This design was run with a modified .lib file in place of the original IHP SG13G2 PDK's. Gate delays, capacitances and power were changed (see the excerpt below), so these are not the results of the original IHP SG13G2. The PDK's .lef, .gds and wire RC files are unchanged.

===== config.mk =====
export PLATFORM = ihp-sg13g2
export DESIGN_NAME = acc_cmdin_receiver_flat
export DESIGN_NICKNAME = d
export VERILOG_FILES = /design/src/rtl/acc_cmdin_receiver_if.sv /design/src/rtl/acc_cmdin_receiver.sv /design/src/flat_wrapper.sv
export SDC_FILE = /design/constraint.sdc
export NUM_CORES = 2
export LEC_CHECK = 0
export BUFFER_PORTS_ARGS = -buffer_cell sg13g2_buf_2
export CAP_MARGIN = 20
export CORE_MARGIN = 25
export CORE_UTILIZATION = 40
export CTS_CLUSTER_DIAMETER = 60
export CTS_CLUSTER_SIZE = 7
export DETAILED_ROUTE_END_ITERATION = 6
export LIB_FILES = /design/modified/sg13g2_stdcell_typ_1p20V_25C.lib
export PLACE_DENSITY = 0.69
export SYNTH_ARGS = -nofsm -noshare
export SYNTH_HDL_FRONTEND = slang
export SYNTH_SLANG_ARGS = --single-unit

===== constraint.sdc =====
create_clock -name clk -period 5.3 [get_ports clk]
set_clock_uncertainty 0.2 [all_clocks]
set_input_delay 0 -clock clk [delete_from_list [all_inputs] [get_ports clk]]
set_output_delay 0 -clock clk [all_outputs]
set_load 0.005 [all_outputs]

===== src/rtl/acc_cmdin_receiver_if.sv =====
// acc_cmdin_receiver_if
//   cmdin AXI-Stream bundle between the OmpSs Manager interconnect (master)
//   and the accelerator-side command receiver (slave).
//   tvalid/tready : beat handshake
//   tdata         : 64-bit command word
//   tlast         : final beat of a command
//   tdest         : destination accelerator id
interface acc_cmdin_receiver_if;
  logic        tvalid;
  logic        tready;
  logic [63:0] tdata;
  logic        tlast;
  logic [7:0]  tdest;

  modport master (output tvalid, tdata, tlast, tdest, input tready);
  modport slave  (input tvalid, tdata, tlast, tdest, output tready);
endinterface


===== src/rtl/acc_cmdin_receiver.sv =====
// acc_cmdin_receiver
//   Terminates the cmdin stream, parses EXEC / EXEC_PERI / SETUP_HW_INST
//   commands into a local task descriptor plus argument/flag store, and
//   holds the descriptor for the core behind task_valid/task_ready.
//   Ports:
//     clk, rst            : clock, synchronous active-high reset
//     cmdin (slave)       : command stream
//     task_*              : descriptor and its valid/ready handshake
//     arg_raddr/rdata/rflag : registered argument store read port (1 cycle)
//     inst_*              : instrumentation setup (inst_valid is a 1-cycle pulse)
//     err / err_clr       : sticky protocol error and its clear (set wins)
//
// state   | meaning
// --------+-----------------------------------------------------------
// HEADER  | waiting for the command header beat
// TID     | expecting task id (or instrumentation buffer address)
// PTID    | expecting parent task id
// PERIOD  | expecting {period, repetitions} of a periodic task
// ARGFLAG | expecting {arg index, flag byte} for argument argidx
// ARG     | expecting the 64-bit value of argument argidx
// BUSY    | descriptor presented to the core, stream stalled
// DRAIN   | discarding the rest of a bad command up to tlast
module acc_cmdin_receiver #(
  parameter int         MAX_ARGS = 15,
  parameter logic [7:0] ACC_ID   = 8'd0
) (
  input  logic        clk,
  input  logic        rst,
  acc_cmdin_receiver_if.slave cmdin,
  output logic        task_valid,
  input  logic        task_ready,
  output logic [7:0]  task_code,
  output logic        task_comp,
  output logic [3:0]  task_nargs,
  output logic [63:0] task_tid,
  output logic [63:0] task_ptid,
  output logic [31:0] task_period,
  output logic [31:0] task_nrep,
  input  logic [3:0]  arg_raddr,
  output logic [63:0] arg_rdata,
  output logic [7:0]  arg_rflag,
  output logic        inst_valid,
  output logic [63:0] inst_addr,
  output logic [23:0] inst_slots,
  output logic        err,
  input  logic        err_clr
);

  localparam logic [7:0] EXEC_TASK_CODE      = 8'h01;
  localparam logic [7:0] SETUP_HW_INST_CODE  = 8'h02;
  localparam logic [7:0] EXEC_PERI_TASK_CODE = 8'h05;
  localparam int CMD_TYPE_L      = 0;
  localparam int CMD_TYPE_H      = 7;
  localparam int NUM_ARGS_OFFSET = 8;
  localparam int COMPF_L         = 32;
  localparam int COMPF_H         = 32;
  localparam int ARG_FLAG_L      = 0;
  localparam int ARG_FLAG_H      = 7;
  localparam logic [7:0] MAX_ARGS_B = 8'(MAX_ARGS);
  localparam logic [4:0] MAX_ARGS_W = 5'(MAX_ARGS);

  typedef enum logic [2:0] {
    S_HEADER, S_TID, S_PTID, S_PERIOD, S_ARGFLAG, S_ARG, S_BUSY, S_DRAIN
  } state_t;

  state_t      state_q, state_d;
  logic        err_set;
  logic        tready_q, task_valid_q, inst_valid_q, err_q;
  logic [7:0]  code_q, nargs_q;
  logic        comp_q;
  logic [23:0] slots_q;
  logic [63:0] tid_q, ptid_q, inst_addr_q;
  logic [31:0] period_q, nrep_q;
  logic [23:0] inst_slots_q;
  logic [3:0]  argidx_q;
  logic [63:0] arg_mem [MAX_ARGS];
  logic [7:0]  flag_mem [MAX_ARGS];
  logic [63:0] arg_rdata_q;
  logic [7:0]  arg_rflag_q;

  logic       beat, hdr_ok, last_arg, idx_ok;
  logic [7:0] hdr_code, hdr_nargs;

  assign beat      = cmdin.tvalid && tready_q;
  assign hdr_code  = cmdin.tdata[CMD_TYPE_H:CMD_TYPE_L];
  assign hdr_nargs = cmdin.tdata[NUM_ARGS_OFFSET +: 8];
  assign last_arg  = (({4'd0, argidx_q} + 8'd1) == nargs_q);
  assign idx_ok    = (cmdin.tdata[63:32] == {28'd0, argidx_q});

  // The SETUP header carries the slot count over the nargs field, so the
  // argument-count limit only applies to task commands.
  always_comb begin
    hdr_ok = 1'b0;
    if (cmdin.tdest == ACC_ID) begin
      if (hdr_code == SETUP_HW_INST_CODE)
        hdr_ok = 1'b1;
      else if (hdr_code == EXEC_TASK_CODE || hdr_code == EXEC_PERI_TASK_CODE)
        hdr_ok = (hdr_nargs <= MAX_ARGS_B);
    end
  end

  // Every error exits to DRAIN, unless the offending beat was itself the
  // last one, in which case the next beat is already a new header.
  always_comb begin
    state_d = state_q;
    err_set = 1'b0;
    unique case (state_q)
      S_HEADER: if (beat) begin
        if (cmdin.tlast) err_set = 1'b1;
        else if (!hdr_ok) begin err_set = 1'b1; state_d = S_DRAIN; end
        else state_d = S_TID;
      end
      S_TID: if (beat) begin
        if (code_q == SETUP_HW_INST_CODE) begin
          if (cmdin.tlast) state_d = S_HEADER;
          else begin err_set = 1'b1; state_d = S_DRAIN; end
        end else if (cmdin.tlast) begin
          err_set = 1'b1; state_d = S_HEADER;
        end else state_d = S_PTID;
      end
      S_PTID, S_PERIOD: if (beat) begin
        if (state_q == S_PTID && code_q == EXEC_PERI_TASK_CODE) begin
          if (cmdin.tlast) begin err_set = 1'b1; state_d = S_HEADER; end
          else state_d = S_PERIOD;
        end else if (nargs_q != 8'd0) begin
          if (cmdin.tlast) begin err_set = 1'b1; state_d = S_HEADER; end
          else state_d = S_ARGFLAG;
        end else if (cmdin.tlast) state_d = S_BUSY;
        else begin err_set = 1'b1; state_d = S_DRAIN; end
      end
      S_ARGFLAG: if (beat) begin
        if (cmdin.tlast) begin err_set = 1'b1; state_d = S_HEADER; end
        else if (!idx_ok) begin err_set = 1'b1; state_d = S_DRAIN; end
        else state_d = S_ARG;
      end
      S_ARG: if (beat) begin
        if (last_arg) begin
          if (cmdin.tlast) state_d = S_BUSY;
          else begin err_set = 1'b1; state_d = S_DRAIN; end
        end else if (cmdin.tlast) begin
          err_set = 1'b1; state_d = S_HEADER;
        end else state_d = S_ARGFLAG;
      end
      S_BUSY:  if (task_ready) state_d = S_HEADER;
      S_DRAIN: if (beat && cmdin.tlast) state_d = S_HEADER;
      default: state_d = S_HEADER;
    endcase
  end

  always_ff @(posedge clk) begin
    if (rst) begin
      state_q      <= S_HEADER;
      tready_q     <= 1'b0;
      task_valid_q <= 1'b0;
      inst_valid_q <= 1'b0;
      err_q        <= 1'b0;
      code_q       <= '0;
      nargs_q      <= '0;
      comp_q       <= 1'b0;
      slots_q      <= '0;
      tid_q        <= '0;
      ptid_q       <= '0;
      period_q     <= '0;
      nrep_q       <= 32'd1;
      argidx_q     <= '0;
      inst_addr_q  <= '0;
      inst_slots_q <= '0;
    end else begin
      state_q      <= state_d;
      tready_q     <= (state_d != S_BUSY);
      task_valid_q <= (state_d == S_BUSY);
      inst_valid_q <= 1'b0;
      if (err_clr) err_q <= 1'b0;
      if (err_set) err_q <= 1'b1;

      if (beat) begin
        unique case (state_q)
          S_HEADER: if (state_d == S_TID) begin
            code_q   <= hdr_code;
            nargs_q  <= hdr_nargs;
            comp_q   <= cmdin.tdata[COMPF_H:COMPF_L];
            slots_q  <= cmdin.tdata[31:8];
            period_q <= '0;
            nrep_q   <= 32'd1;
            argidx_q <= '0;
          end
          S_TID: begin
            tid_q <= cmdin.tdata;
            if (code_q == SETUP_HW_INST_CODE && !err_set) begin
              inst_addr_q  <= cmdin.tdata;
              inst_slots_q <= slots_q;
              inst_valid_q <= 1'b1;
            end
          end
          S_PTID:   ptid_q <= cmdin.tdata;
          S_PERIOD: begin
            period_q <= cmdin.tdata[63:32];
            nrep_q   <= cmdin.tdata[31:0];
          end
          S_ARG:    argidx_q <= argidx_q + 4'd1;
          default:  ;
        endcase
      end
    end
  end

  // Argument store: no reset, contents after reset are don't-care.
  always_ff @(posedge clk) begin
    if (beat && state_q == S_ARGFLAG && !cmdin.tlast && idx_ok)
      flag_mem[argidx_q] <= cmdin.tdata[ARG_FLAG_H:ARG_FLAG_L];
    if (beat && state_q == S_ARG)
      arg_mem[argidx_q] <= cmdin.tdata;
  end

  always_ff @(posedge clk) begin
    if (rst) begin
      arg_rdata_q <= '0;
      arg_rflag_q <= '0;
    end else if ({1'b0, arg_raddr} < MAX_ARGS_W) begin
      arg_rdata_q <= arg_mem[arg_raddr];
      arg_rflag_q <= flag_mem[arg_raddr];
    end else begin
      arg_rdata_q <= '0;
      arg_rflag_q <= '0;
    end
  end

  assign cmdin.tready = tready_q;
  assign task_valid   = task_valid_q;
  assign task_code    = code_q;
  assign task_comp    = comp_q;
  assign task_nargs   = nargs_q[3:0];
  assign task_tid     = tid_q;
  assign task_ptid    = ptid_q;
  assign task_period  = period_q;
  assign task_nrep    = nrep_q;
  assign arg_rdata    = arg_rdata_q;
  assign arg_rflag    = arg_rflag_q;
  assign inst_valid   = inst_valid_q;
  assign inst_addr    = inst_addr_q;
  assign inst_slots   = inst_slots_q;
  assign err          = err_q;

endmodule


===== src/flat_wrapper.sv =====
// flat-port wrapper written by rule: the top's interface ports become plain ports
module acc_cmdin_receiver_flat 
#(
  parameter int         MAX_ARGS = 15,
  parameter logic [7:0] ACC_ID   = 8'd0
)
  (clk, rst, task_valid, task_ready, task_code, task_comp, task_nargs, task_tid, task_ptid, task_period, task_nrep, arg_raddr, arg_rdata, arg_rflag, inst_valid, inst_addr, inst_slots, err, err_clr, cmdin_tvalid, cmdin_tdata, cmdin_tlast, cmdin_tdest, cmdin_tready);
  acc_cmdin_receiver_if cmdin_i ();
  input  logic clk;
  input  logic rst;
  output logic task_valid;
  input  logic task_ready;
  output logic [7:0] task_code;
  output logic task_comp;
  output logic [3:0] task_nargs;
  output logic [63:0] task_tid;
  output logic [63:0] task_ptid;
  output logic [31:0] task_period;
  output logic [31:0] task_nrep;
  input  logic [3:0] arg_raddr;
  output logic [63:0] arg_rdata;
  output logic [7:0] arg_rflag;
  output logic inst_valid;
  output logic [63:0] inst_addr;
  output logic [23:0] inst_slots;
  output logic err;
  input  logic err_clr;
  input wire logic [$bits(cmdin_i.tvalid)-1:0] cmdin_tvalid;
  input wire logic [$bits(cmdin_i.tdata)-1:0] cmdin_tdata;
  input wire logic [$bits(cmdin_i.tlast)-1:0] cmdin_tlast;
  input wire logic [$bits(cmdin_i.tdest)-1:0] cmdin_tdest;
  output wire logic [$bits(cmdin_i.tready)-1:0] cmdin_tready;
  assign cmdin_i.tvalid = cmdin_tvalid;
  assign cmdin_i.tdata = cmdin_tdata;
  assign cmdin_i.tlast = cmdin_tlast;
  assign cmdin_i.tdest = cmdin_tdest;
  assign cmdin_tready = cmdin_i.tready;
  acc_cmdin_receiver #(.MAX_ARGS(MAX_ARGS), .ACC_ID(ACC_ID)) u_core (.clk(clk), .rst(rst), .cmdin(cmdin_i), .task_valid(task_valid), .task_ready(task_ready), .task_code(task_code), .task_comp(task_comp), .task_nargs(task_nargs), .task_tid(task_tid), .task_ptid(task_ptid), .task_period(task_period), .task_nrep(task_nrep), .arg_raddr(arg_raddr), .arg_rdata(arg_rdata), .arg_rflag(arg_rflag), .inst_valid(inst_valid), .inst_addr(inst_addr), .inst_slots(inst_slots), .err(err), .err_clr(err_clr));
endmodule

===== ihp-sg13g2_excerpts/config.mk =====
# Excerpt of ihp-sg13g2/config.mk
# A value set with ?= is a default, which the design's own settings replace.
export DONT_USE_CELLS += \
sg13g2_lgcp_1 \
sg13g2_sighold \
sg13g2_slgcp_1 \
sg13g2_dfrbp_2
export IO_PLACER_V ?= Metal2
export IO_PLACER_H ?= Metal3
export CORE_MARGIN ?= 17.5
export PLACE_DENSITY ?= 0.65
export MIN_ROUTING_LAYER    ?= Metal2
export MAX_ROUTING_LAYER    ?= Metal5

===== ihp-sg13g2_excerpts/tech.lef =====
# Excerpt of ihp-sg13g2/lef/sg13g2_tech.lef
LAYER Metal1
  TYPE ROUTING ;
  DIRECTION HORIZONTAL ;
  PITCH 0.42 ;
  WIDTH 0.16 ;
END Metal1
LAYER Metal2
  TYPE ROUTING ;
  DIRECTION VERTICAL ;
  PITCH 0.48 ;
  WIDTH 0.20 ;
END Metal2
LAYER Metal3
  TYPE ROUTING ;
  DIRECTION HORIZONTAL ;
  PITCH 0.42 ;
  WIDTH 0.20 ;
END Metal3
LAYER Metal4
  TYPE ROUTING ;
  DIRECTION VERTICAL ;
  PITCH 0.48 ;
  WIDTH 0.20 ;
END Metal4
LAYER Metal5
  TYPE ROUTING ;
  DIRECTION HORIZONTAL ;
  PITCH 0.42 ;
  WIDTH 0.20 ;
END Metal5
# Excerpt of ihp-sg13g2/lef/sg13g2_stdcell.lef
SITE CoreSite
  CLASS CORE ;
  SIZE 0.48 BY 3.78 ;
END CoreSite

===== ihp-sg13g2_excerpts/setRC.tcl =====
# Excerpt of ihp-sg13g2/setRC.tcl
# kohm/um and pF/um, for estimates until the routed wires are extracted.
set_layer_rc -layer Metal2 -resistance 2.53519E-03 -capacitance 1.69121E-04
set_layer_rc -layer Metal3 -resistance 1.54329E-03 -capacitance 1.82832E-04
set_layer_rc -layer Metal4 -resistance 6.31424E-04 -capacitance 1.66454E-04
set_layer_rc -layer Metal5 -resistance 6.84051E-04 -capacitance 8.57431E-05
set_wire_rc -signal -resistance 2.07259E-03 -capacitance 1.73072E-04
set_wire_rc -clock -resistance 2.48603E-03 -capacitance 1.44812E-04

===== ihp-sg13g2_excerpts/modified/cells.lib =====
/* modified .lib (not the original values) */
/* Excerpt of the modified library that the flow read. It holds, for a selection of cell families,
   the type with the most instances after synthesis. It also covers part of the worst setup path
   after synthesis. Some of that path's arcs have their delay table, with only the index points near
   the path's slews and loads. Of an arc's conditions, only those that set its delay on the path are
   kept. Further tables are examples, with their first few index points only. Other cells,
   attributes and tables are omitted. */
/* /design/modified/sg13g2_stdcell_typ_1p20V_25C.lib (modified) */
library (sg13g2_stdcell_typ_1p20V_25C) {
  delay_model : table_lookup;
  capacitive_load_unit (1,pf);
  leakage_power_unit : "1pW";
  time_unit : "1ns";
  voltage_unit : "1V";
  input_threshold_pct_fall : 50;
  input_threshold_pct_rise : 50;
  nom_voltage : 1.2;
  output_threshold_pct_fall : 50;
  output_threshold_pct_rise : 50;
  slew_lower_threshold_pct_fall : 20;
  slew_lower_threshold_pct_rise : 20;
  slew_upper_threshold_pct_fall : 80;
  slew_upper_threshold_pct_rise : 80;
  power_lut_template (POWER_7x7ds1) {
    variable_1 : input_transition_time;
    variable_2 : total_output_net_capacitance;
  }
  lu_table_template (TIMING_DELAY_7x7ds1) {
    variable_1 : input_net_transition;
    variable_2 : total_output_net_capacitance;
  }
  power_lut_template (passive_POWER_7x1ds1) {
    variable_1 : input_transition_time;
  }
  cell (sg13g2_a21oi_1) {
    area : 9.072;
    cell_leakage_power : 114.477;
    pin (Y) {
      direction : "output";
      function : "!((A1*A2)+B1)";
      max_capacitance : 0.3;
    }
    pin (A1) {
      direction : "input";
      capacitance : 0.00334545;
    }
    pin (A2) {
      direction : "input";
      capacitance : 0.00338493;
    }
    pin (B1) {
      direction : "input";
      capacitance : 0.0031949;
    }
  }
  cell (sg13g2_a21oi_2) {
    area : 14.5152;
    pin (Y) {
      direction : "output";
      function : "!((A1*A2)+B1)";
      max_capacitance : 0.6;
      timing () {
        related_pin : "A2";
        timing_sense : negative_unate;
        timing_type : combinational;
        cell_rise (TIMING_DELAY_7x7ds1) {
          index_1 ("0.0186, 0.0966, 0.174");
          index_2 ("0.001, 0.0468");
          values ( \
            "0.0387565, 0.141149", \
            "0.0596969, 0.166331", \
            "0.0718467, 0.187485" \
          );
        }
      }
    }
    pin (A1) {
      direction : "input";
      capacitance : 0.00645247;
    }
    pin (A2) {
      direction : "input";
      capacitance : 0.00674911;
    }
    pin (B1) {
      direction : "input";
      capacitance : 0.00626052;
    }
  }
  cell (sg13g2_and2_1) {
    area : 9.072;
    cell_leakage_power : 100.455;
    pin (X) {
      direction : "output";
      function : "(A*B)";
      max_capacitance : 0.3;
    }
    pin (A) {
      direction : "input";
      capacitance : 0.00272054;
    }
    pin (B) {
      direction : "input";
      capacitance : 0.00271365;
    }
  }
  cell (sg13g2_and3_2) {
    area : 12.7008;
    pin (X) {
      direction : "output";
      function : "(A*B*C)";
      max_capacitance : 0.6;
      timing () {
        related_pin : "B";
        timing_sense : positive_unate;
        timing_type : combinational;
        cell_rise (TIMING_DELAY_7x7ds1) {
          index_1 ("0.0966, 0.174");
          index_2 ("0.001, 0.0468, 0.078");
          values ( \
            "0.182765, 0.289088, 0.343186", \
            "0.21358, 0.321655, 0.375983" \
          );
        }
      }
    }
    pin (A) {
      direction : "input";
      capacitance : 0.00273327;
    }
    pin (B) {
      direction : "input";
      capacitance : 0.00270064;
    }
    pin (C) {
      direction : "input";
      capacitance : 0.00270479;
    }
  }
  cell (sg13g2_buf_1) {
    area : 7.2576;
    cell_leakage_power : 144.515;
    pin (X) {
      direction : "output";
      function : "A";
      max_capacitance : 0.3;
    }
    pin (A) {
      direction : "input";
      capacitance : 0.00262553;
    }
  }
  cell (sg13g2_buf_16) {
    area : 45.36;
    pin (X) {
      direction : "output";
      function : "A";
      max_capacitance : 4.8;
      timing () {
        related_pin : "A";
        timing_sense : positive_unate;
        timing_type : combinational;
        cell_rise (TIMING_DELAY_7x7ds1) {
          index_1 ("0.0186, 0.0966");
          index_2 ("0.001, 0.3744");
          values ( \
            "0.0621263, 0.144236", \
            "0.103907, 0.187341" \
          );
        }
      }
    }
    pin (A) {
      direction : "input";
      capacitance : 0.0197779;
    }
  }
  cell (sg13g2_dfrbpq_1) {
    area : 48.9888;
    cell_leakage_power : 617.724;
    pin (Q) {
      direction : "output";
      function : "IQ";
      max_capacitance : 0.3;
      timing () {
        related_pin : "CLK";
        timing_sense : non_unate;
        timing_type : rising_edge;
        cell_fall (TIMING_DELAY_7x7ds1) {
          index_1 ("0.0186, 0.0966");
          index_2 ("0.001, 0.0234");
          values ( \
            "0.0971996, 0.131744", \
            "0.120893, 0.155517" \
          );
        }
      }
    }
    pin (CLK) {
      direction : "input";
      capacitance : 0.00249271;
      internal_power () {
        rise_power (passive_POWER_7x1ds1) {
          index_1 ("0.0186, 0.0966");
          values ( \
            "0.00773276, 0.00746235" \
          );
        }
      }
    }
    pin (D) {
      direction : "input";
      capacitance : 0.00127766;
    }
    pin (RESET_B) {
      direction : "input";
      capacitance : 0.00457799;
    }
    ff (IQ,IQN) {
      clear : "RESET_B'";
      clocked_on : "CLK";
      next_state : "D";
    }
  }
  cell (sg13g2_inv_1) {
    area : 5.4432;
    cell_leakage_power : 68.0435;
    pin (Y) {
      direction : "output";
      function : "!(A)";
      max_capacitance : 0.3;
      timing () {
        related_pin : "A";
        timing_sense : negative_unate;
        timing_type : combinational;
        cell_rise (TIMING_DELAY_7x7ds1) {
          index_1 ("0.0186, 0.0966");
          index_2 ("0.001, 0.0234, 0.039");
          values ( \
            "0.0195365, 0.0806521, 0.12173", \
            "0.0378417, 0.12101, 0.163725" \
          );
        }
      }
    }
    pin (A) {
      direction : "input";
      capacitance : 0.00381371;
    }
  }
  cell (sg13g2_mux2_1) {
    area : 18.144;
    cell_leakage_power : 182.291;
    pin (X) {
      direction : "output";
      function : "(!S*A0)+(S*A1)";
      max_capacitance : 0.3;
      timing () {
        related_pin : "S";
        timing_sense : negative_unate;
        timing_type : combinational;
        when : "(A0 * !A1)";
        cell_fall (TIMING_DELAY_7x7ds1) {
          index_1 ("0.0966, 0.174");
          index_2 ("0.001, 0.0234");
          values ( \
            "0.187471, 0.259417", \
            "0.21066, 0.282477" \
          );
        }
      }
      internal_power () {
        related_pin : "S";
        rise_power (POWER_7x7ds1) {
          index_1 ("0.0186, 0.0966, 0.174");
          index_2 ("0.001, 0.0234");
          values ( \
            "0.00762449, 0.00794419", \
            "0.00754776, 0.00785125", \
            "0.00752155, 0.00776557" \
          );
        }
      }
    }
    pin (A0) {
      direction : "input";
      capacitance : 0.00239127;
    }
    pin (A1) {
      direction : "input";
      capacitance : 0.00248076;
    }
    pin (S) {
      direction : "input";
      capacitance : 0.00434327;
    }
  }
  cell (sg13g2_nand2_1) {
    area : 7.2576;
    cell_leakage_power : 65.8089;
    pin (Y) {
      direction : "output";
      function : "!(A*B)";
      max_capacitance : 0.3;
      internal_power () {
        related_pin : "B";
        rise_power (POWER_7x7ds1) {
          index_1 ("0.0186, 0.0966");
          index_2 ("0.001, 0.0234, 0.039");
          values ( \
            "0.0017647, 0.00189817, 0.00187584", \
            "0.00162669, 0.00177502, 0.00177972" \
          );
        }
      }
    }
    pin (A) {
      direction : "input";
      capacitance : 0.00346312;
    }
    pin (B) {
      direction : "input";
      capacitance : 0.00357374;
    }
  }
  cell (sg13g2_nand2_2) {
    area : 10.8864;
    pin (Y) {
      direction : "output";
      function : "!(A*B)";
      max_capacitance : 0.6;
      timing () {
        related_pin : "B";
        timing_sense : negative_unate;
        timing_type : combinational;
        cell_fall (TIMING_DELAY_7x7ds1) {
          index_1 ("0.0186, 0.0966");
          index_2 ("0.001, 0.0468, 0.078");
          values ( \
            "0.0285088, 0.113207, 0.169725", \
            "0.0487522, 0.14463, 0.201757" \
          );
        }
      }
    }
    pin (A) {
      direction : "input";
      capacitance : 0.00670994;
    }
    pin (B) {
      direction : "input";
      capacitance : 0.00685576;
    }
  }
  cell (sg13g2_nor2b_1) {
    area : 9.072;
    cell_leakage_power : 123.745;
    pin (Y) {
      direction : "output";
      function : "!(A+!B_N)";
      max_capacitance : 0.3;
    }
    pin (A) {
      direction : "input";
      capacitance : 0.00251419;
    }
    pin (B_N) {
      direction : "input";
      capacitance : 0.0019487;
    }
  }
  cell (sg13g2_nor4_2) {
    area : 21.7728;
    pin (Y) {
      direction : "output";
      function : "!(A+B+C+D)";
      max_capacitance : 0.6;
      timing () {
        related_pin : "C";
        timing_sense : negative_unate;
        timing_type : combinational;
        cell_rise (TIMING_DELAY_7x7ds1) {
          index_1 ("0.0186, 0.0966");
          index_2 ("0.001, 0.0468");
          values ( \
            "0.08783, 0.351846", \
            "0.110558, 0.376924" \
          );
        }
      }
    }
    pin (A) {
      direction : "input";
      capacitance : 0.00495264;
    }
    pin (B) {
      direction : "input";
      capacitance : 0.00491676;
    }
    pin (C) {
      direction : "input";
      capacitance : 0.00487797;
    }
    pin (D) {
      direction : "input";
      capacitance : 0.00475921;
    }
  }
  cell (sg13g2_o21ai_1) {
    area : 9.072;
    cell_leakage_power : 149.435;
    pin (Y) {
      direction : "output";
      function : "!((A1+A2)*B1)";
      max_capacitance : 0.3;
      timing () {
        related_pin : "A1";
        timing_sense : negative_unate;
        timing_type : combinational;
        cell_rise (TIMING_DELAY_7x7ds1) {
          index_1 ("0.0186, 0.0966");
          index_2 ("0.001, 0.0234");
          values ( \
            "0.0501311, 0.16772", \
            "0.0715112, 0.192024" \
          );
        }
      }
    }
    pin (A1) {
      direction : "input";
      capacitance : 0.00364127;
    }
    pin (A2) {
      direction : "input";
      capacitance : 0.00360785;
    }
    pin (B1) {
      direction : "input";
      capacitance : 0.0034664;
    }
  }
  cell (sg13g2_or2_1) {
    area : 9.072;
    cell_leakage_power : 88.4691;
    pin (X) {
      direction : "output";
      function : "(A+B)";
      max_capacitance : 0.3;
    }
    pin (A) {
      direction : "input";
      capacitance : 0.00232062;
    }
    pin (B) {
      direction : "input";
      capacitance : 0.00215929;
    }
  }
  cell (sg13g2_or4_1) {
    area : 14.5152;
    pin (X) {
      direction : "output";
      function : "(A+B+C+D)";
      max_capacitance : 0.3;
      timing () {
        related_pin : "A";
        timing_sense : positive_unate;
        timing_type : combinational;
        cell_fall (TIMING_DELAY_7x7ds1) {
          index_1 ("0.0186, 0.0966");
          index_2 ("0.001, 0.0234");
          values ( \
            "0.160239, 0.235031", \
            "0.182759, 0.257532" \
          );
        }
      }
    }
    pin (A) {
      direction : "input";
      capacitance : 0.00243258;
    }
    pin (B) {
      direction : "input";
      capacitance : 0.00234732;
    }
    pin (C) {
      direction : "input";
      capacitance : 0.00231653;
    }
    pin (D) {
      direction : "input";
      capacitance : 0.00223935;
    }
  }
  cell (sg13g2_tiehi) {
    area : 7.2576;
    cell_leakage_power : 56.3241;
    pin (L_HI) {
      direction : "output";
      function : "1";
    }
  }
  cell (sg13g2_xnor2_1) {
    area : 14.5152;
    cell_leakage_power : 272.674;
    pin (Y) {
      direction : "output";
      function : "!(A^B)";
      max_capacitance : 0.3;
      timing () {
        related_pin : "A";
        timing_sense : non_unate;
        timing_type : combinational;
        cell_rise (TIMING_DELAY_7x7ds1) {
          index_1 ("0.0186, 0.0966, 0.174");
          index_2 ("0.001, 0.0234");
          values ( \
            "0.0614676, 0.210649", \
            "0.0925897, 0.246999", \
            "0.111923, 0.278395" \
          );
        }
      }
    }
    pin (A) {
      direction : "input";
      capacitance : 0.00545314;
    }
    pin (B) {
      direction : "input";
      capacitance : 0.00493566;
    }
  }
}

Results with the modified .lib:
# The excerpt's cells in the synthesized netlist
# synth_cell_usage
cell	count	area_um2
dfrbpq_1	1476	72307.5
mux2_1	1081	19613.7
nand2_1	541	3926.4
a21oi_1	307	2785.1
buf_1	262	1901.5
nor2b_1	150	1360.8
o21ai_1	81	734.8
inv_1	72	391.9
a21oi_2	21	304.8
nand2_2	21	228.6
buf_16	9	408.2
xnor2_1	9	130.6
and2_1	9	81.6
or2_1	7	63.5
nor4_2	4	87.1
or4_1	3	43.5
and3_2	1	12.7
tiehi	1	7.3
other types (21)	739	16688.1
all cells	4794	121077.8

# Worst setup path after synthesis, arc by arc
# OpenSTA, ideal clock, no wires.
# synth_launch
path_kind	register -> register
launch_clk_at_ns	0.0000
# synth_path_arcs
cell	arc	edges	input_transition_ns	load_pF	arc_delay_ns
dfrbpq_1	CLK -> Q	rise -> fall	0.0000	0.0101	0.1056
or4_1	A -> X	fall -> fall	0.0256	0.0041	0.1727
buf_4	A -> X	fall -> fall	0.0392	0.0098	0.0871
nor4_2	C -> Y	fall -> rise	0.0261	0.0143	0.1667
mux2_1	S -> X	rise -> fall	0.1730	0.0035	0.2185
o21ai_1	A1 -> Y	fall -> rise	0.0404	0.0100	0.1035
and3_2	B -> X	rise -> rise	0.1008	0.0101	0.2056
buf_8	A -> X	rise -> rise	0.0580	0.0807	0.1181
buf_16	A -> X	rise -> rise	0.0602	0.0699	0.0997
buf_16	A -> X	rise -> rise	0.0366	0.0714	0.0873
nand2_2	B -> Y	rise -> fall	0.0359	0.0066	0.0437
a21oi_2	A2 -> Y	fall -> rise	0.0366	0.0013	0.0442
# synth_path_end
arrival_time_ns	1.4526
t_required_ns	5.0214
slack_ns	3.5688

Results with the modified .lib:
==> results.json <==
{
  "power_w": 0.0239,
  "drt-total-wl_mm": 274,
  "ant_nets": 0,
  "post-place-cells": 6821,
  "clkTransAtPathRegs_ns": 0.02,
  "syn_area_um2": 121000,
  "period_minus_slack_ns": 5.06,
  "first_iter_violations": 2435,
  "dpl.hpwl_mm": 201,
  "nWellTaps": 0,
  "synth-seq-cells": 1476,
  "crit_required_ns": 5.53,
  "critPathSlowestCell": "nor4_1",
  "drv_cap": 0,
  "rows": 145,
  "endpoint_kind": "flip-flop",
  "cts.sinks": 1476,
  "ctsLongestPathBuffers": 4,
  "hold_viol": 6,
  "grt_use_total": 0.0954,
  "worstPathCellList": "dlygate4sd3_1 -> dlygate4sd3_1 -> buf_2 -> buf_1 -> nor4_1 -> nand4_1 -> dlygate4sd3_1 -> or3_1 -> dlygate4sd3_1 -> a221oi_1 -> dlygate4sd3_1 -> and3_2 -> buf_1 -> buf_1 -> nand2_1 -> a21oi_1 -> dlygate4sd3_1",
  "critPathKind": "in2reg",
  "r2r_start": "u_core.argidx_q[2]",
  "p_leak_nw": 10400,
  "post-route-period-util": 0.955,
  "grt_max_degree": 17,
  "startpoint": "cmdin_tdata[57]",
  "r2r.worst_path.cells": 13,
  "tightest_slew_ns": 1.36,
  "violations": "hold timing, fanout limit",
  "synth_top_area_frac": 0.597,
  "io_buffers": 450,
  "vias": 43400,
  "post-place-ws_ns": 2.11,
  "yosysSeqAreaShare": 0.597,
  "synth_area_leader_cell": "dfrbpq_1",
  "crit_path_frequent_cell": "dlygate4sd3_1",
  "rr_endpoint": "u_core.inst_addr[40]",
  "setup_viol": 0,
  "die_h_um": 600,
  "fin_ws_ns": 0.237,
  "p_per_area_nw_per_um2": 156,
  "finalMaxSlewViolations": 0,
  "viasPerCell": 5.85,
  "place.gp.congestion": 0.525,
  "grt_pass1_wl_mm": 392,
  "peakVddDrop_uv": 3940,
  "num-nets-final": 7432,
  "htreeDepth": 6,
  "r2r_slack_ns": 1.48,
  "hold_path_class": "reg2reg",
  "max_stage_delay_ns": 0.55,
  "timing.slew.headroom": 0.459,
  "dieArea_um2": 360000,
  "cts_setup_buffers": 0,
  "outcome": "finished, violations left",
  "hold_slack_ns": -0.00209,
  "antenna_found_initial": 8,
  "grt_pass1_vias": 46600,
  "startpoint_type": "primary input",
  "first_pass_iters": 5,
  "yosysWarningCount": 1,
  "fin_cells": 7419,
  "synth_area_per_cell_um2": 25.3,
  "tritoncts": "done",
  "pin_count": 451,
  "clock_latency_ns": 0.57,
  "crit_path_max_fanout": 8,
  "ys_types": 39,
  "drive_gt1_frac": 0.117,
  "core-area_um2": 301000,
  "numCtsBuffers": 309,
  "drc": 0,
  "layout_common_cells": "1476 x dfrbpq_1, 1476 x tiehi, 1081 x mux2_1, 621 x buf_1, 541 x nand2_1",
  "cts.repair.resized": 0,
  "fmax_mhz": 198,
  "rsz0062_at_grt": "no",
  "area_growth_pct": 27.0,
  "grt_overflow": 0,
  "crit_end": "u_core.inst_addr[40]",
  "clock-root-buffer": "buf_16",
  "setup_tns_ns": 0,
  "start_util": 0.402,
  "wl_per_cell_um": 36.9,
  "die_x_um": 600,
  "cp.arrival_ns": 5.29,
  "drv_fanout": 1,
  "syn_inst": 4794,
  "synth_top_cells_by_area": "dfrbpq_1 60%, mux2_1 16%, mux4_1 9.1%, nand2_1 3.2%, a21oi_1 2.3%"
}
[stage by stage]
step                cell area (um^2)   util
floorplan                     132000      -
global placement              134000  0.446
detailed placement            134000  0.446
CTS                           153000  0.508
global route                  154000  0.510
finish                        154000  0.510
[kinds of logic (layout without fill, tap and decap cells)]
family,after synthesis,count (layout),share of synthesized area
xor gates and xnor gates,10,10,0.00120
other,1,1478,0.0000599
DFF,1476,1476,0.597
muxes,1369,1369,0.253
and+or+nand+nor,874,874,0.0587
AOI/OAI and AO/OA,485,485,0.0386
buffers and inverters,579,1727,0.0516
[area by class of cell]
cell class / instances / area, um^2
Fill cell: 15500 / 147000
Sequential cell: 1476 / 72300
Multi-Input combinational cell: 2738 / 42500
Clock buffer: 366 / 15600
Timing Repair Buffer: 1277 / 12100
Tie cell: 1476 / 10700
Inverter: 72 / 392
Clock inverter: 12 / 116
Antenna cell: 2 / 10.9
[layer usage]
layer   GRT usage  wire length, um  up-vias
Metal2      0.226           142000    20400
Metal4    0.00379             7940       15
Metal3      0.158           124000      865
Metal1          -                -    22100
Metal5          0              123        -
[synth_stat cells]
cell / n
dfrbpq_1: 1476
mux2_1: 1081
nand2_1: 541
a21oi_1: 307
mux4_1: 288
buf_1: 262
nor2b_1: 150
buf_2: 109
o21ai_1: 81
buf_8: 79
inv_1: 72
a22oi_1: 67
buf_4: 48
nand2b_1: 40
nor2_1: 27
a21oi_2: 21
nand2_2: 21
nor3_1: 18
nand3_1: 14
nand4_1: 11
nor4_1: 11
and2_1: 9
buf_16: 9
xnor2_1: 9
or2_1: 7
a21o_1: 5
nor2_2: 5
a221oi_1: 4
nand3b_1: 4
nor4_2: 4
or3_1: 3
or4_1: 3
and3_1: 2
and3_2: 1
and4_1: 1
nand2b_2: 1
nor3_2: 1
tiehi: 1
xor2_1: 1
[what timing repair did]
action                                  CTS  global route
hold buffers                            182            36
endpoints found under the hold margin  1343           230
setup endpoints to repair                 0             0
[sequential cells by signal, summed over array words and instances, names as in the netlist, 7 cells and up]
| name | cells |
|---|---|
| u_core.task_tid | 64 |
| u_core.flag_mem | 120 |
| u_core.inst_slots | 24 |
| u_core.arg_rflag | 8 |
| u_core.inst_addr | 64 |
| u_core.task_ptid | 64 |
| u_core.slots_q | 17 |
| u_core.task_nrep | 32 |
| u_core.arg_mem | 960 |
| u_core.arg_rdata | 64 |
| u_core.nargs_q | 7 |
| u_core.task_code | 8 |
| u_core.task_period | 32 |
[critical path, delay by kind of cell]
family          cells  cell delay, ns
buf+inv            10            3.69
compound gates      2            0.26
simple gates        5            1.33
[where the power goes]
group	internal, W	switching (W)
Sequential	0.0106	0.0000352
Combinational	0.000380	0.000528
Clock	0.00818	0.00416
Total	0.0192	0.00472
[worst min-delay path by stage]
stage                         from                    end  slack (ns)  cells past startpoint
2_1_floorplan  u_core.arg_rdata[0]           arg_rdata[0]       -0.10                      0
3_3_place_gp       cmdin_tdata[28]   u_core.task_ptid[28]       -0.03                      3
3_5_place_dp       cmdin_tdata[28]   u_core.task_ptid[28]       -0.02                      3
4_1_cts        u_core.task_tid[31]    u_core.task_tid[31]     0.00009                      2
5_1_grt            cmdin_tdata[47]  u_core.arg_mem[1][47]       0.004                      4
6_report       u_core.task_tid[14]    u_core.task_tid[14]      -0.002                      2
No activity file was read; power rests on OpenSTA's default activity.
